**config.mk**
```make
export PLATFORM = ihp-sg13g2
export DESIGN_NAME = trap_controller_flat
export DESIGN_NICKNAME = d
export VERILOG_FILES = /design/src/rtl/trap_controller_pkg.sv /design/src/rtl/trap_controller_if.sv /design/src/rtl/trap_controller_irq_priority_encoder.sv /design/src/rtl/trap_controller.sv /design/src/flat_wrapper.sv
export SDC_FILE = /design/constraint.sdc
export NUM_CORES = 1
export LEC_CHECK = 0
export BUFFER_PORTS_ARGS = -buffer_cell sg13g2_buf_2
export CORE_UTILIZATION = 53
export DETAILED_ROUTE_END_ITERATION = 16
export PLACE_DENSITY = 0.72
export SLEW_MARGIN = 20
export SYNTH_ARGS = -nofsm -noshare
export SYNTH_HDL_FRONTEND = slang
export SYNTH_HIERARCHICAL = 1
export SYNTH_SLANG_ARGS = --single-unit
```
**constraint.sdc**
```tcl
create_clock -name clk_i -period 2.2 [get_ports clk_i]
set_input_delay 0 -clock clk_i [delete_from_list [all_inputs] [get_ports clk_i]]
set_output_delay 0 -clock clk_i [all_outputs]
set_load 0.02 [all_outputs]
```
**src/rtl/trap_controller_pkg.sv**
```systemverilog
// trap_controller_pkg
//   Shared constants for the machine-mode CSR / trap unit: CSR addresses,
//   CSR operation encodings, interrupt cause codes, synchronous exception
//   codes, and a helper that builds the set of implemented interrupt bits.
package trap_controller_pkg;

  localparam logic [11:0] CSR_MSTATUS  = 12'h300;
  localparam logic [11:0] CSR_MIE      = 12'h304;
  localparam logic [11:0] CSR_MTVEC    = 12'h305;
  localparam logic [11:0] CSR_MSCRATCH = 12'h340;
  localparam logic [11:0] CSR_MEPC     = 12'h341;
  localparam logic [11:0] CSR_MCAUSE   = 12'h342;
  localparam logic [11:0] CSR_MTVAL    = 12'h343;
  localparam logic [11:0] CSR_MIP      = 12'h344;

  localparam logic [1:0] CSR_OP_RSV = 2'b00;
  localparam logic [1:0] CSR_OP_RW  = 2'b01;
  localparam logic [1:0] CSR_OP_RS  = 2'b10;
  localparam logic [1:0] CSR_OP_RC  = 2'b11;

  localparam int CAUSE_MTI        = 7;
  localparam int CAUSE_MEI        = 11;
  localparam int CAUSE_LOCAL_BASE = 16;

  typedef enum logic [3:0] {
    EXC_INSN_MISALIGNED  = 4'd0,
    EXC_INSN_ACCESS      = 4'd1,
    EXC_ILLEGAL_INSN     = 4'd2,
    EXC_BREAKPOINT       = 4'd3,
    EXC_LOAD_MISALIGNED  = 4'd4,
    EXC_LOAD_ACCESS      = 4'd5,
    EXC_STORE_MISALIGNED = 4'd6,
    EXC_STORE_ACCESS     = 4'd7,
    EXC_ECALL_U          = 4'd8,
    EXC_ECALL_S          = 4'd9,
    EXC_RESERVED_10      = 4'd10,
    EXC_ECALL_M          = 4'd11
  } exc_code_e;

  // Interrupt bits that exist in mip/mie: MTI, MEI and the local lines.
  function automatic logic [31:0] irq_bit_mask(input int unsigned num_local);
    logic [31:0] m;
    m = 32'h0000_0880;
    for (int k = 0; k < 16; k++) begin
      if (k < int'(num_local)) m[CAUSE_LOCAL_BASE + k] = 1'b1;
    end
    return m;
  endfunction

endpackage

```
**src/rtl/trap_controller_if.sv**
```systemverilog
// trap_controller_if
//   Commit-stage connection between the core (master) and the trap unit
//   (slave): CSR access, interrupt levels, trap/mret requests and the
//   returned PC redirect.
interface trap_controller_if #(
  parameter int unsigned NUM_LOCAL_IRQ = 4
);
  logic                     csr_valid_i;
  logic [11:0]              csr_addr_i;
  logic [1:0]               csr_op_i;
  logic [31:0]              csr_wdata_i;
  logic [31:0]              csr_rdata_o;
  logic                     csr_illegal_o;
  logic                     timer_irq_i;
  logic                     external_irq_i;
  logic [NUM_LOCAL_IRQ-1:0] local_irq_i;
  logic                     boundary_i;
  logic [31:0]              pc_i;
  logic                     exc_valid_i;
  logic [3:0]               exc_cause_i;
  logic [31:0]              exc_tval_i;
  logic                     mret_i;
  logic                     redirect_o;
  logic [31:0]              redirect_pc_o;
  logic                     irq_pending_o;

  modport master (
    output csr_valid_i, csr_addr_i, csr_op_i, csr_wdata_i,
    output timer_irq_i, external_irq_i, local_irq_i,
    output boundary_i, pc_i, exc_valid_i, exc_cause_i, exc_tval_i, mret_i,
    input  csr_rdata_o, csr_illegal_o, redirect_o, redirect_pc_o, irq_pending_o
  );

  modport slave (
    input  csr_valid_i, csr_addr_i, csr_op_i, csr_wdata_i,
    input  timer_irq_i, external_irq_i, local_irq_i,
    input  boundary_i, pc_i, exc_valid_i, exc_cause_i, exc_tval_i, mret_i,
    output csr_rdata_o, csr_illegal_o, redirect_o, redirect_pc_o, irq_pending_o
  );
endinterface

```
**src/rtl/trap_controller_irq_priority_encoder.sv**
```systemverilog
// trap_controller_irq_priority_encoder
//   Fixed-priority selection over the masked pending vector.
//   Order: MEI (11) > MTI (7) > local lines, lowest local index first.
//   Ports: pend (masked pending vector), valid (any source set),
//          code (cause code of the winner).
module trap_controller_irq_priority_encoder
  import trap_controller_pkg::*;
#(
  parameter int unsigned NUM_LOCAL_IRQ = 4
) (
  input  logic [31:0] pend,
  output logic        valid,
  output logic [4:0]  code
);

  localparam logic [31:0] SRC_MASK = irq_bit_mask(NUM_LOCAL_IRQ);

  // Bits outside the implemented sources are always zero upstream.
  logic unused_pend;
  assign unused_pend = |(pend & ~SRC_MASK);

  // Later assignments win, so scan from lowest to highest priority.
  always_comb begin
    valid = 1'b0;
    code  = '0;
    for (int k = int'(NUM_LOCAL_IRQ) - 1; k >= 0; k--) begin
      if (pend[CAUSE_LOCAL_BASE + k]) begin
        valid = 1'b1;
        code  = 5'(CAUSE_LOCAL_BASE + k);
      end
    end
    if (pend[CAUSE_MTI]) begin
      valid = 1'b1;
      code  = 5'(CAUSE_MTI);
    end
    if (pend[CAUSE_MEI]) begin
      valid = 1'b1;
      code  = 5'(CAUSE_MEI);
    end
  end

endmodule

```
**src/rtl/trap_controller.sv**
```systemverilog
// trap_controller
//   Machine-mode CSR file and trap unit for the multi-cycle RV32I core.
//   Handles CSR read/modify/write, synchronous exceptions, interrupts
//   (timer, external, NUM_LOCAL_IRQ local lines), mret, and direct or
//   vectored mtvec redirection.
//   Ports: clk_i, rst_i (synchronous, active high);
//          bus (trap_controller_if.slave): CSR access, interrupt levels,
//          commit-point trap/mret requests, redirect outputs.
module trap_controller
  import trap_controller_pkg::*;
#(
  parameter int unsigned NUM_LOCAL_IRQ = 4,
  parameter logic [31:0] TRAP_PC       = 32'h0000_0000,
  parameter bit          VECTORED      = 1'b1
) (
  input  logic             clk_i,
  input  logic             rst_i,
  trap_controller_if.slave bus
);

  localparam logic [31:0] MIE_MASK   = irq_bit_mask(NUM_LOCAL_IRQ);
  localparam logic [31:0] MTVEC_MASK = VECTORED ? 32'hFFFF_FFFD : 32'hFFFF_FFFC;
  localparam logic [31:0] MEPC_MASK  = 32'hFFFF_FFFC;

  logic        mstatus_mie_q;
  logic        mstatus_mpie_q;
  logic [31:0] mie_q;
  logic [31:0] mtvec_q;
  logic [31:0] mscratch_q;
  logic [31:0] mepc_q;
  logic [31:0] mcause_q;
  logic [31:0] mtval_q;

  logic [31:0] mip_w;
  logic [31:0] pend;
  logic        irq_valid;
  logic [4:0]  irq_code;
  logic [31:0] old_val;
  logic [31:0] new_val;
  logic        addr_ok;
  logic        op_ok;
  logic        trap;
  logic        take_mret;
  logic        csr_we;
  logic        illegal;
  logic [31:0] trap_cause;
  logic [31:0] trap_target;

  always_comb begin
    mip_w                               = '0;
    mip_w[CAUSE_MTI]                    = bus.timer_irq_i;
    mip_w[CAUSE_MEI]                    = bus.external_irq_i;
    mip_w[CAUSE_LOCAL_BASE +: NUM_LOCAL_IRQ] = bus.local_irq_i;
  end

  assign pend = mip_w & mie_q & {32{mstatus_mie_q}};

  trap_controller_irq_priority_encoder #(
    .NUM_LOCAL_IRQ (NUM_LOCAL_IRQ)
  ) u_prio (
    .pend  (pend),
    .valid (irq_valid),
    .code  (irq_code)
  );

  always_comb begin
    old_val = '0;
    addr_ok = 1'b1;
    case (bus.csr_addr_i)
      CSR_MSTATUS:  old_val = {19'b0, 2'b11, 3'b0, mstatus_mpie_q, 3'b0, mstatus_mie_q, 3'b0};
      CSR_MIE:      old_val = mie_q;
      CSR_MTVEC:    old_val = mtvec_q;
      CSR_MSCRATCH: old_val = mscratch_q;
      CSR_MEPC:     old_val = mepc_q;
      CSR_MCAUSE:   old_val = mcause_q;
      CSR_MTVAL:    old_val = mtval_q;
      CSR_MIP:      old_val = mip_w;
      default:      addr_ok = 1'b0;
    endcase
  end

  always_comb begin
    case (bus.csr_op_i)
      CSR_OP_RW: new_val = bus.csr_wdata_i;
      CSR_OP_RS: new_val = old_val | bus.csr_wdata_i;
      CSR_OP_RC: new_val = old_val & ~bus.csr_wdata_i;
      default:   new_val = old_val;
    endcase
  end

  assign op_ok     = (bus.csr_op_i != CSR_OP_RSV);
  assign trap      = !rst_i && bus.boundary_i && (bus.exc_valid_i || irq_valid);
  assign take_mret = !rst_i && bus.boundary_i && bus.mret_i && !trap;
  assign illegal   = !rst_i && bus.csr_valid_i && !trap && !(addr_ok && op_ok);
  assign csr_we    = !rst_i && bus.csr_valid_i && !trap && addr_ok && op_ok;

  // Exceptions win over interrupts; only interrupts use the vector offset.
  always_comb begin
    if (bus.exc_valid_i) begin
      trap_cause  = {28'b0, bus.exc_cause_i};
      trap_target = {mtvec_q[31:2], 2'b00};
    end else begin
      trap_cause  = {1'b1, 26'b0, irq_code};
      trap_target = {mtvec_q[31:2], 2'b00};
      if (mtvec_q[0]) trap_target = trap_target + {25'b0, irq_code, 2'b00};
    end
  end

  assign bus.csr_rdata_o   = (rst_i || illegal) ? 32'h0 : old_val;
  assign bus.csr_illegal_o = illegal;
  assign bus.redirect_o    = trap || take_mret;
  assign bus.redirect_pc_o = trap ? trap_target : (take_mret ? mepc_q : 32'h0);
  assign bus.irq_pending_o = !rst_i && irq_valid;

  always_ff @(posedge clk_i) begin
    if (rst_i) begin
      mstatus_mie_q  <= 1'b0;
      mstatus_mpie_q <= 1'b0;
      mie_q          <= '0;
      mtvec_q        <= TRAP_PC & MTVEC_MASK;
      mscratch_q     <= '0;
      mepc_q         <= '0;
      mcause_q       <= '0;
      mtval_q        <= '0;
    end else begin
      if (csr_we) begin
        case (bus.csr_addr_i)
          CSR_MSTATUS: begin
            mstatus_mie_q  <= new_val[3];
            mstatus_mpie_q <= new_val[7];
          end
          CSR_MIE:      mie_q      <= new_val & MIE_MASK;
          CSR_MTVEC:    mtvec_q    <= new_val & MTVEC_MASK;
          CSR_MSCRATCH: mscratch_q <= new_val;
          CSR_MEPC:     mepc_q     <= new_val & MEPC_MASK;
          CSR_MCAUSE:   mcause_q   <= new_val;
          CSR_MTVAL:    mtval_q    <= new_val;
          default: ;
        endcase
      end
      if (trap) begin
        mepc_q         <= bus.pc_i & MEPC_MASK;
        mcause_q       <= trap_cause;
        mtval_q        <= bus.exc_valid_i ? bus.exc_tval_i : 32'h0;
        mstatus_mpie_q <= mstatus_mie_q;
        mstatus_mie_q  <= 1'b0;
      end else if (take_mret) begin
        mstatus_mie_q  <= mstatus_mpie_q;
        mstatus_mpie_q <= 1'b1;
      end
    end
  end

endmodule

```
**src/flat_wrapper.sv**
```systemverilog
// flat-port wrapper written by rule: the top's interface ports become plain ports
module trap_controller_flat import trap_controller_pkg::*;
#(
  parameter int unsigned NUM_LOCAL_IRQ = 4,
  parameter logic [31:0] TRAP_PC       = 32'h0000_0000,
  parameter bit          VECTORED      = 1'b1
)
  (clk_i, rst_i, bus_csr_valid_i, bus_csr_addr_i, bus_csr_op_i, bus_csr_wdata_i, bus_timer_irq_i, bus_external_irq_i, bus_local_irq_i, bus_boundary_i, bus_pc_i, bus_exc_valid_i, bus_exc_cause_i, bus_exc_tval_i, bus_mret_i, bus_csr_rdata_o, bus_csr_illegal_o, bus_redirect_o, bus_redirect_pc_o, bus_irq_pending_o);
  trap_controller_if #(.NUM_LOCAL_IRQ(NUM_LOCAL_IRQ)) bus_i ();
  input  logic clk_i;
  input  logic rst_i;
  input wire logic [$bits(bus_i.csr_valid_i)-1:0] bus_csr_valid_i;
  input wire logic [$bits(bus_i.csr_addr_i)-1:0] bus_csr_addr_i;
  input wire logic [$bits(bus_i.csr_op_i)-1:0] bus_csr_op_i;
  input wire logic [$bits(bus_i.csr_wdata_i)-1:0] bus_csr_wdata_i;
  input wire logic [$bits(bus_i.timer_irq_i)-1:0] bus_timer_irq_i;
  input wire logic [$bits(bus_i.external_irq_i)-1:0] bus_external_irq_i;
  input wire logic [$bits(bus_i.local_irq_i)-1:0] bus_local_irq_i;
  input wire logic [$bits(bus_i.boundary_i)-1:0] bus_boundary_i;
  input wire logic [$bits(bus_i.pc_i)-1:0] bus_pc_i;
  input wire logic [$bits(bus_i.exc_valid_i)-1:0] bus_exc_valid_i;
  input wire logic [$bits(bus_i.exc_cause_i)-1:0] bus_exc_cause_i;
  input wire logic [$bits(bus_i.exc_tval_i)-1:0] bus_exc_tval_i;
  input wire logic [$bits(bus_i.mret_i)-1:0] bus_mret_i;
  output wire logic [$bits(bus_i.csr_rdata_o)-1:0] bus_csr_rdata_o;
  output wire logic [$bits(bus_i.csr_illegal_o)-1:0] bus_csr_illegal_o;
  output wire logic [$bits(bus_i.redirect_o)-1:0] bus_redirect_o;
  output wire logic [$bits(bus_i.redirect_pc_o)-1:0] bus_redirect_pc_o;
  output wire logic [$bits(bus_i.irq_pending_o)-1:0] bus_irq_pending_o;
  assign bus_i.csr_valid_i = bus_csr_valid_i;
  assign bus_i.csr_addr_i = bus_csr_addr_i;
  assign bus_i.csr_op_i = bus_csr_op_i;
  assign bus_i.csr_wdata_i = bus_csr_wdata_i;
  assign bus_i.timer_irq_i = bus_timer_irq_i;
  assign bus_i.external_irq_i = bus_external_irq_i;
  assign bus_i.local_irq_i = bus_local_irq_i;
  assign bus_i.boundary_i = bus_boundary_i;
  assign bus_i.pc_i = bus_pc_i;
  assign bus_i.exc_valid_i = bus_exc_valid_i;
  assign bus_i.exc_cause_i = bus_exc_cause_i;
  assign bus_i.exc_tval_i = bus_exc_tval_i;
  assign bus_i.mret_i = bus_mret_i;
  assign bus_csr_rdata_o = bus_i.csr_rdata_o;
  assign bus_csr_illegal_o = bus_i.csr_illegal_o;
  assign bus_redirect_o = bus_i.redirect_o;
  assign bus_redirect_pc_o = bus_i.redirect_pc_o;
  assign bus_irq_pending_o = bus_i.irq_pending_o;
  trap_controller #(.NUM_LOCAL_IRQ(NUM_LOCAL_IRQ), .TRAP_PC(TRAP_PC), .VECTORED(VECTORED)) u_core (.clk_i(clk_i), .rst_i(rst_i), .bus(bus_i));
endmodule
```
==> flow_metrics.py, run 1 <==
metrics = {
    "placed_design": {
        "portBuffers": 188,
        "placed_area_mm2": 0.0245,
        "gp_routability_congestion": 0.577,
        "dp_hpwl_um": 51600,
        "dp_cells": 1913,
        "place_ws_ns": 0.0117,
    },
    "power_and_ir_drop": {
        "swShare": 0.187,
        "internal-power_uw": 6630,
        "pwr-share-clk": 0.393,
        "ir_drop_uv": 16400,
        "switchingPower_uw": 1530,
        "power_density_mw_per_mm2": 292,
        "p_leak_uw": 0.902,
        "p_comb_frac": 0.094,
        "seq_power_share": 0.512,
    },
    "route": {
        "drcViolationCount": 0,
        "vias_per_cell": 6.46,
        "wl_um": 65300,
        "vias": 13454,
        "detail-route-antenna-nets": 0,
        "drtPass1Iterations": 4,
        "first_iter_violations": 1183,
        "wl_per_cell_um": 31.4,
    },
    "floorplanning": {
        "row_count": 52,
        "die_w_um": 236,
        "die_h_um": 236,
        "die_area_mm2": 0.0556,
        "taps": 0,
        "core_mm2": 0.0393,
        "initial_core_util": 0.543,
        "io_pins": 193,
    },
    "clock_network": {
        "cts_tree": "done",
        "clkTransAtPathRegs_ns": 0.03,
        "htreeDepth": 5,
        "cts_sinks": 165,
        "numCtsBuffers": 49,
        "clock_latency_ns": 0.38,
        "cts-root-buf": "buf_8",
        "cts_buffer_depth": 3,
    },
    "global_routing": {
        "grt_max_degree": 17,
        "first_global_vias": 12996,
        "grt_antenna_before_repair": 0,
        "overflow": 0,
        "metal2_usage": 0.346,
        "metal4_usage": 0.00517,
        "grt.busiest_layer": "Metal2",
        "use_metal3": 0.259,
        "track_usage": 0.152,
        "grt_pass1_wl_um": 95900,
    },
    "final_layout": {
        "final_layout_size_suffix_gt1_frac": 0.156,
        "final_core_util": 0.709,
        "finalNetCount": 2207,
        "multi_input_area_mm2": 0.0115,
        "final_cell_area_mm2": 0.0279,
        "syn_to_final_growth_pct": 30.7,
        "fill_cells": 1864,
        "fin_cells": 2084,
        "diodes": 0,
        "register_area_mm2": 0.00808,
    },
    "sta": {
        "setup_ws_ns": 0.103,
        "hold_viol_final": 0,
        "fin_skew_ns": 0.00583,
        "slew_viol_final": 0,
        "holdWs_ns": 0.0182,
        "post-route-period-util": 0.953,
        "rsz0062_at_grt": "true",
        "timing.slew.headroom": 0.810,
        "finalWorstPathRequiredPeriod_ns": 2.10,
        "fanout_violations": 1,
        "tightestPinTransition_ns": 0.476,
        "setup_viol": 0,
        "fmax_ghz": 0.477,
    },
    "setup_path": {
        "crit_family": "simple AND/OR/NAND/NOR gates",
        "slowest_delay_ns": 0.41,
        "critPathBufInv": 2,
        "critPathArrivalTime_ns": 2.35,
        "cp_data_required_time_ns": 2.45,
        "start_kind": "flop",
        "worstPathMaxFanout": 5,
        "setup.worst_path.class": "flop to flop",
        "end_kind": "flop",
        "cp_cell_sequence": "and3_1 > nor4_2 > nand2_2 > o21ai_1 > nand2_1 > nor4_2 > buf_2 > and2_1 > nor2_2 > a221oi_1 > dlygate4sd3_1",
        "cp_slowest_cell": "dlygate4sd3_1",
        "crit_top_cell": "nor4_2",
    },
    "job": {
        "drv_cap": 0,
    },
    "logic_synthesis": {
        "synth_area_per_cell_um2": 14.0,
        "ys.flop_type": "dfrbpq_1",
        "synth-seq-cells": 165,
        "synthDistinctLibCells": 40,
        "synth_top_cell_by_area": "dfrbpq_1",
        "ys_top_cells_by_area": "dfrbpq_1 38%, o21ai_1 8.7%, nand3_1 7.3%",
        "netlist_area_mm2": 0.0214,
        "syn_inst": 1526,
        "yosysWarnings": 5,
        "synth_top_area_frac": 0.379,
        "seq_area_frac_synth": 0.379,
    },
    "status": {
        "status": "finished, violations left",
        "failed_checks": "max-fanout violations",
    },
    "min_path": {
        "holdCritPathClass": "input pin to flop",
    },
}
-- worst reg2reg max path: stages (launching register included) --
cell	delay (ns)
dfrbpq_2	0.20
and3_1	0.12
nor4_2	0.19
nand2_2	0.12
o21ai_1	0.14
nand2_1	0.11
nor4_2	0.15
buf_2	0.15
and2_1	0.12
nor2_2	0.09
a221oi_1	0.18
dlygate4sd3_1	0.41
-- layout by cell type, fill, tap and decap left out, types with 3 or more instances in the layout --
master / netlist / routed
dlygate4sd3_1: 0 / 90
nor3_2: 1 / 4
or2_1: 19 / 19
and4_1: 9 / 9
nand3b_1: 14 / 14
o21ai_1: 204 / 204
a21o_1: 16 / 15
buf_1: 115 / 191
and2_1: 60 / 58
nor2b_1: 36 / 34
dfrbpq_1: 165 / 164
nor3_1: 21 / 18
a22oi_1: 50 / 50
or3_1: 5 / 4
nand2b_1: 12 / 12
buf_16: 1 / 17
tiehi: 1 / 165
xnor2_1: 43 / 43
a21oi_1: 74 / 73
nor2_2: 4 / 6
inv_1: 83 / 88
buf_2: 48 / 217
buf_4: 10 / 9
nand4_1: 37 / 37
nor2_1: 37 / 35
nand2_2: 2 / 6
and3_1: 21 / 21
nor2b_2: 2 / 4
nor4_1: 20 / 11
nand3_1: 173 / 173
inv_2: 3 / 3
mux2_1: 38 / 38
a221oi_1: 82 / 82
nand2_1: 108 / 104
nor4_2: 4 / 13
buf_8: 1 / 39
-- timing repair --
item / in CTS / in global routing
hold buffers: 90 / 0
pin swaps: 6 / 15
hold endpoints to repair: 73 / 0
gates resized for setup: 17 / 23
setup buffers: 8 / 19
cloned: 0 / 0
setup endpoints to repair: 27 / 103
-- state kept, by name, indices dropped and copies added (netlist names) --
| register | cells |
|---|---|
| u_core/mtvec_q | 31 |
| u_core/mstatus_mpie_q | 1 |
| u_core/mepc_q | 30 |
| u_core/mscratch_q | 32 |
| u_core/mie_q | 6 |
| u_core/mstatus_mie_q | 1 |
| u_core/mtval_q | 32 |
| u_core/mcause_q | 32 |
-- power groups by stage --
| stage | sequential, uW | combinational (uW) | clock, uW |
|---|---|---|---|
| after floorplan | 4190 | 390 | 0 |
| after global placement | 4210 | 624 | 0 |
| after detailed placement | 4210 | 633 | 0 |
| after CTS | 4180 | 734 | 3190 |
| after global routing | 4180 | 822 | 3330 |
| final | 4180 | 767 | 3210 |
-- final cells by class --
class,count,share of cell area
sequential,165,0.290
clock buffer,49,0.0539
tie,167,0.0434
clock inverter,5,0.000975
inverter,86,0.0170
timing repair buffer,514,0.184
multi-input combinational,1098,0.411
-- path summary, 6_finish.rpt --
check | slack, ns | startpoint | endpoint | cells past startpoint
max | 0.10 | u_core/mstatus_mie_q | u_core/mepc_q[17] | 11
min | 0.02 | bus_csr_wdata_i[10] | u_core/mtval_q[10] | 5
max reg2reg | 0.10 | u_core/mstatus_mie_q | u_core/mepc_q[17] | 11
min reg2reg | 0.29 | u_core/mcause_q[30] | u_core/mcause_q[30] | 2
-- Yosys cell counts, drive strengths merged (19+ instances only) --
cell    instances
inv            86
mux2           38
dfrbpq        165
and2           60
nand2         110
buf           175
nand3         173
nor2b          38
and3           21
o21ai         204
nor3           22
xnor2          43
a22oi          50
a21oi          74
a221oi         82
nor2           41
or2            19
nor4           24
nand4          37
-- kinds of logic (layout without fill, tap and decap cells) --
kind of cell | Yosys count | after routing | share of synthesized area
XOR/XNOR | 45 | 45 | 0.0306
flip-flops | 165 | 165 | 0.379
AND/OR/NAND/NOR | 588 | 588 | 0.256
multiplexers | 39 | 39 | 0.0341
buffers and inverters | 261 | 654 | 0.0917
AO/OA/AOI/OAI | 426 | 426 | 0.209
other | 2 | 167 | 0.000680
-- metal layers --
layer,part of all wire,routed length (um)
Metal5,0.010,662
Metal4,0.072,4710
Metal3,0.47,30700
Metal2,0.45,29300
-- per-stage QoR --
step | setup TNS (ns) | total power (uW)
3_3_place_gp | 0 | 4840
4_1_cts | -0.0412 | 8110
6_report | 0 | 8160
2_1_floorplan | 0 | 4580
5_1_grt | -0.331 | 8340
3_5_place_dp | 0 | 4850
Power figures use the tool's default switching activity.
==> run 2, diff against run 1 <==
- CTS_BUF_LIST: unset -> sg13g2_buf_8
==> flow_metrics.py, run 2 (synthesis results as in run 1) <==
metrics = {
    "placed_design": {
        "portBuffers": 188,
        "gp_routability_congestion": 0.577,
        "place_ws_ns": 0.0117,
        "placed_area_mm2": 0.0245,
        "dp_cells": 1913,
        "dp_hpwl_um": 51600,
    },
    "power_and_ir_drop": {
        "power_density_mw_per_mm2": 278,
        "p_comb_frac": 0.098,
        "swShare": 0.189,
        "internal-power_uw": 6080,
        "p_leak_uw": 0.921,
        "ir_drop_uv": 16300,
        "seq_power_share": 0.557,
        "finalPower_uw": 7500,
        "pwr-share-clk": 0.345,
        "switchingPower_uw": 1420,
    },
    "sta": {
        "post-route-period-util": 0.963,
        "holdWs_ns": 0.0140,
        "setup_viol": 0,
        "finalWorstPathRequiredPeriod_ns": 2.12,
        "fmax_ghz": 0.472,
        "fanout_violations": 1,
        "setup_ws_ns": 0.0820,
        "tightestPinTransition_ns": 0.498,
        "slew_viol_final": 0,
        "hold_viol_final": 0,
        "fin_skew_ns": 0.00853,
        "timing.slew.headroom": 0.801,
    },
    "setup_path": {
        "reg2regPathDepth": 13,
        "cp_cell_sequence": "and3_1 > nor4_2 > nand2_2 > o21ai_1 > nand2_1 > nor4_2 > buf_1 > buf_2 > nand3_1 > buf_4 > buf_1 > nand3_1 > o21ai_1",
        "cp_data_required_time_ns": 2.38,
        "cp_slowest_cell": "dfrbpq_2",
        "end_kind": "flop",
        "critPathArrivalTime_ns": 2.30,
        "start_kind": "flop",
        "setup.worst_path.class": "flop to flop",
        "rr_startpoint": "u_core/mstatus_mie_q",
        "worstReg2RegEnd": "u_core/mscratch_q[21]",
        "slowest_delay_ns": 0.20,
        "worstPathMaxFanout": 8,
        "ff2ff_setup_slack_ns": 0.08,
    },
    "global_routing": {
        "grt_antenna_before_repair": 0,
        "grt_max_degree": 17,
        "overflow": 0,
        "first_global_vias": 12898,
        "grt_pass1_wl_um": 94300,
        "track_usage": 0.149,
    },
    "clock_network": {
        "cts_sinks": 165,
        "cts_buffer_depth": 3,
        "htreeDepth": 5,
        "clock_latency_ns": 0.31,
        "numCtsBuffers": 49,
        "cts_tree": "done",
        "cts-root-buf": "buf_8",
        "clkTransAtPathRegs_ns": 0.03,
    },
    "floorplanning": {
        "die_h_um": 236,
        "die_area_mm2": 0.0556,
        "row_count": 52,
        "initial_core_util": 0.543,
        "core_mm2": 0.0393,
        "die_w_um": 236,
        "taps": 0,
        "io_pins": 193,
    },
    "final_layout": {
        "fin_cells": 2048,
        "final_cell_area_mm2": 0.0270,
        "final_layout_size_suffix_gt1_frac": 0.154,
        "diodes": 0,
        "mostFrequentLayoutCell": "buf_2",
        "finalNetCount": 2171,
        "syn_to_final_growth_pct": 26.5,
        "mostFrequentLayoutCells": "212 x buf_2, 204 x o21ai_1, 185 x buf_1",
        "top_regs": "u_core/mcause_q: 32 flops, u_core/mscratch_q: 32 flops, u_core/mtval_q: 32 flops",
    },
    "route": {
        "wl_metal2_um": 28900,
        "drcViolationCount": 0,
        "wl_um": 64300,
        "detail-route-antenna-nets": 0,
        "wl_metal3_um": 30400,
        "first_iter_violations": 1206,
        "wl_metal4_um": 4350,
        "vias": 13254,
        "wl_per_cell_um": 31.4,
        "drtPass1Iterations": 5,
        "vias_per_cell": 6.47,
    },
    "min_path": {
        "min_from": "bus_csr_wdata_i[21]",
        "min_path_cells": 4,
        "holdCritPathClass": "input pin to flop",
        "min_to": "u_core/mtval_q[21]",
    },
    "status": {
        "status": "finished, violations left",
        "failed_checks": "max-fanout violations",
    },
    "job": {
        "drv_cap": 0,
    },
}
-- run 2: changes by cell type in the layout (fill, tap and decap cells not counted), sizes merged --
cell,previous run,this run
buf,473,461
dlygate4sd3,90,66
-- run 2: layout make-up --
cell class	instances	area [um^2]
clock buffers	49	1160
clock inverters	5	27.2
fillers	1991	12300
inverters	86	474
multi-input cells	1098	11400
flip-flops and latches	165	8080
tie cells	167	1210
repair buffers	478	4620
-- run 2: through the flow --
step                      utilization  TNS, ns
after floorplan                     -        0
after global placement          0.622        0
after detailed placement        0.622        0
after CTS                       0.681        0
after global routing            0.687   -0.425
final                           0.687        0
-- run 2: how the worst max path moves through the flow --
stage / startpoint / to / slack [ns] / cells past startpoint
2_1_floorplan: u_core/mstatus_mie_q / u_core/mepc_q[31] / 0.48 / 13
3_3_place_gp: u_core/mstatus_mie_q / u_core/mscratch_q[24] / 0.11 / 14
3_5_place_dp: u_core/mstatus_mie_q / u_core/mscratch_q[21] / 0.01 / 13
4_1_cts: u_core/mstatus_mie_q / bus_redirect_pc_o[8] / 0.008 / 12
5_1_grt: u_core/mstatus_mie_q / bus_redirect_pc_o[24] / -0.05 / 14
6_report: u_core/mstatus_mie_q / u_core/mscratch_q[21] / 0.08 / 13
-- run 2: worst max-delay path: cells and delay by family, from the launching register on --
family	cells	cell delay, ns
simple gates	7	0.98
compound gates	2	0.20
flops	1	0.20
buf+inv	4	0.60
-- run 2: power by group through the flow --
| stage | clock network, uW | logic, uW | registers [uW] |
|---|---|---|---|
| after global routing | 2700 | 791 | 4180 |
| after global placement | 0 | 624 | 4210 |
| after detailed placement | 0 | 633 | 4210 |
| after floorplan | 0 | 390 | 4190 |
| after CTS | 2570 | 708 | 4180 |
| final | 2580 | 736 | 4180 |
-- run 2: layer usage --
metal | up-vias | part of all wire | GRT usage
Metal5 | - | 0.011 | 0.00422
Metal4 | 39 | 0.068 | 0.00698
Metal3 | 695 | 0.47 | 0.258
Metal2 | 6057 | 0.45 | 0.335
Metal1 | 6463 | - | -
-- run 2: timing repair --
item,in CTS,in global routing
hold endpoints to repair,64,0
cloned,0,0
pin swaps,2,10
hold buffers,66,0
setup buffers,4,11
resized for setup,7,22
endpoints found under the setup margin,26,131
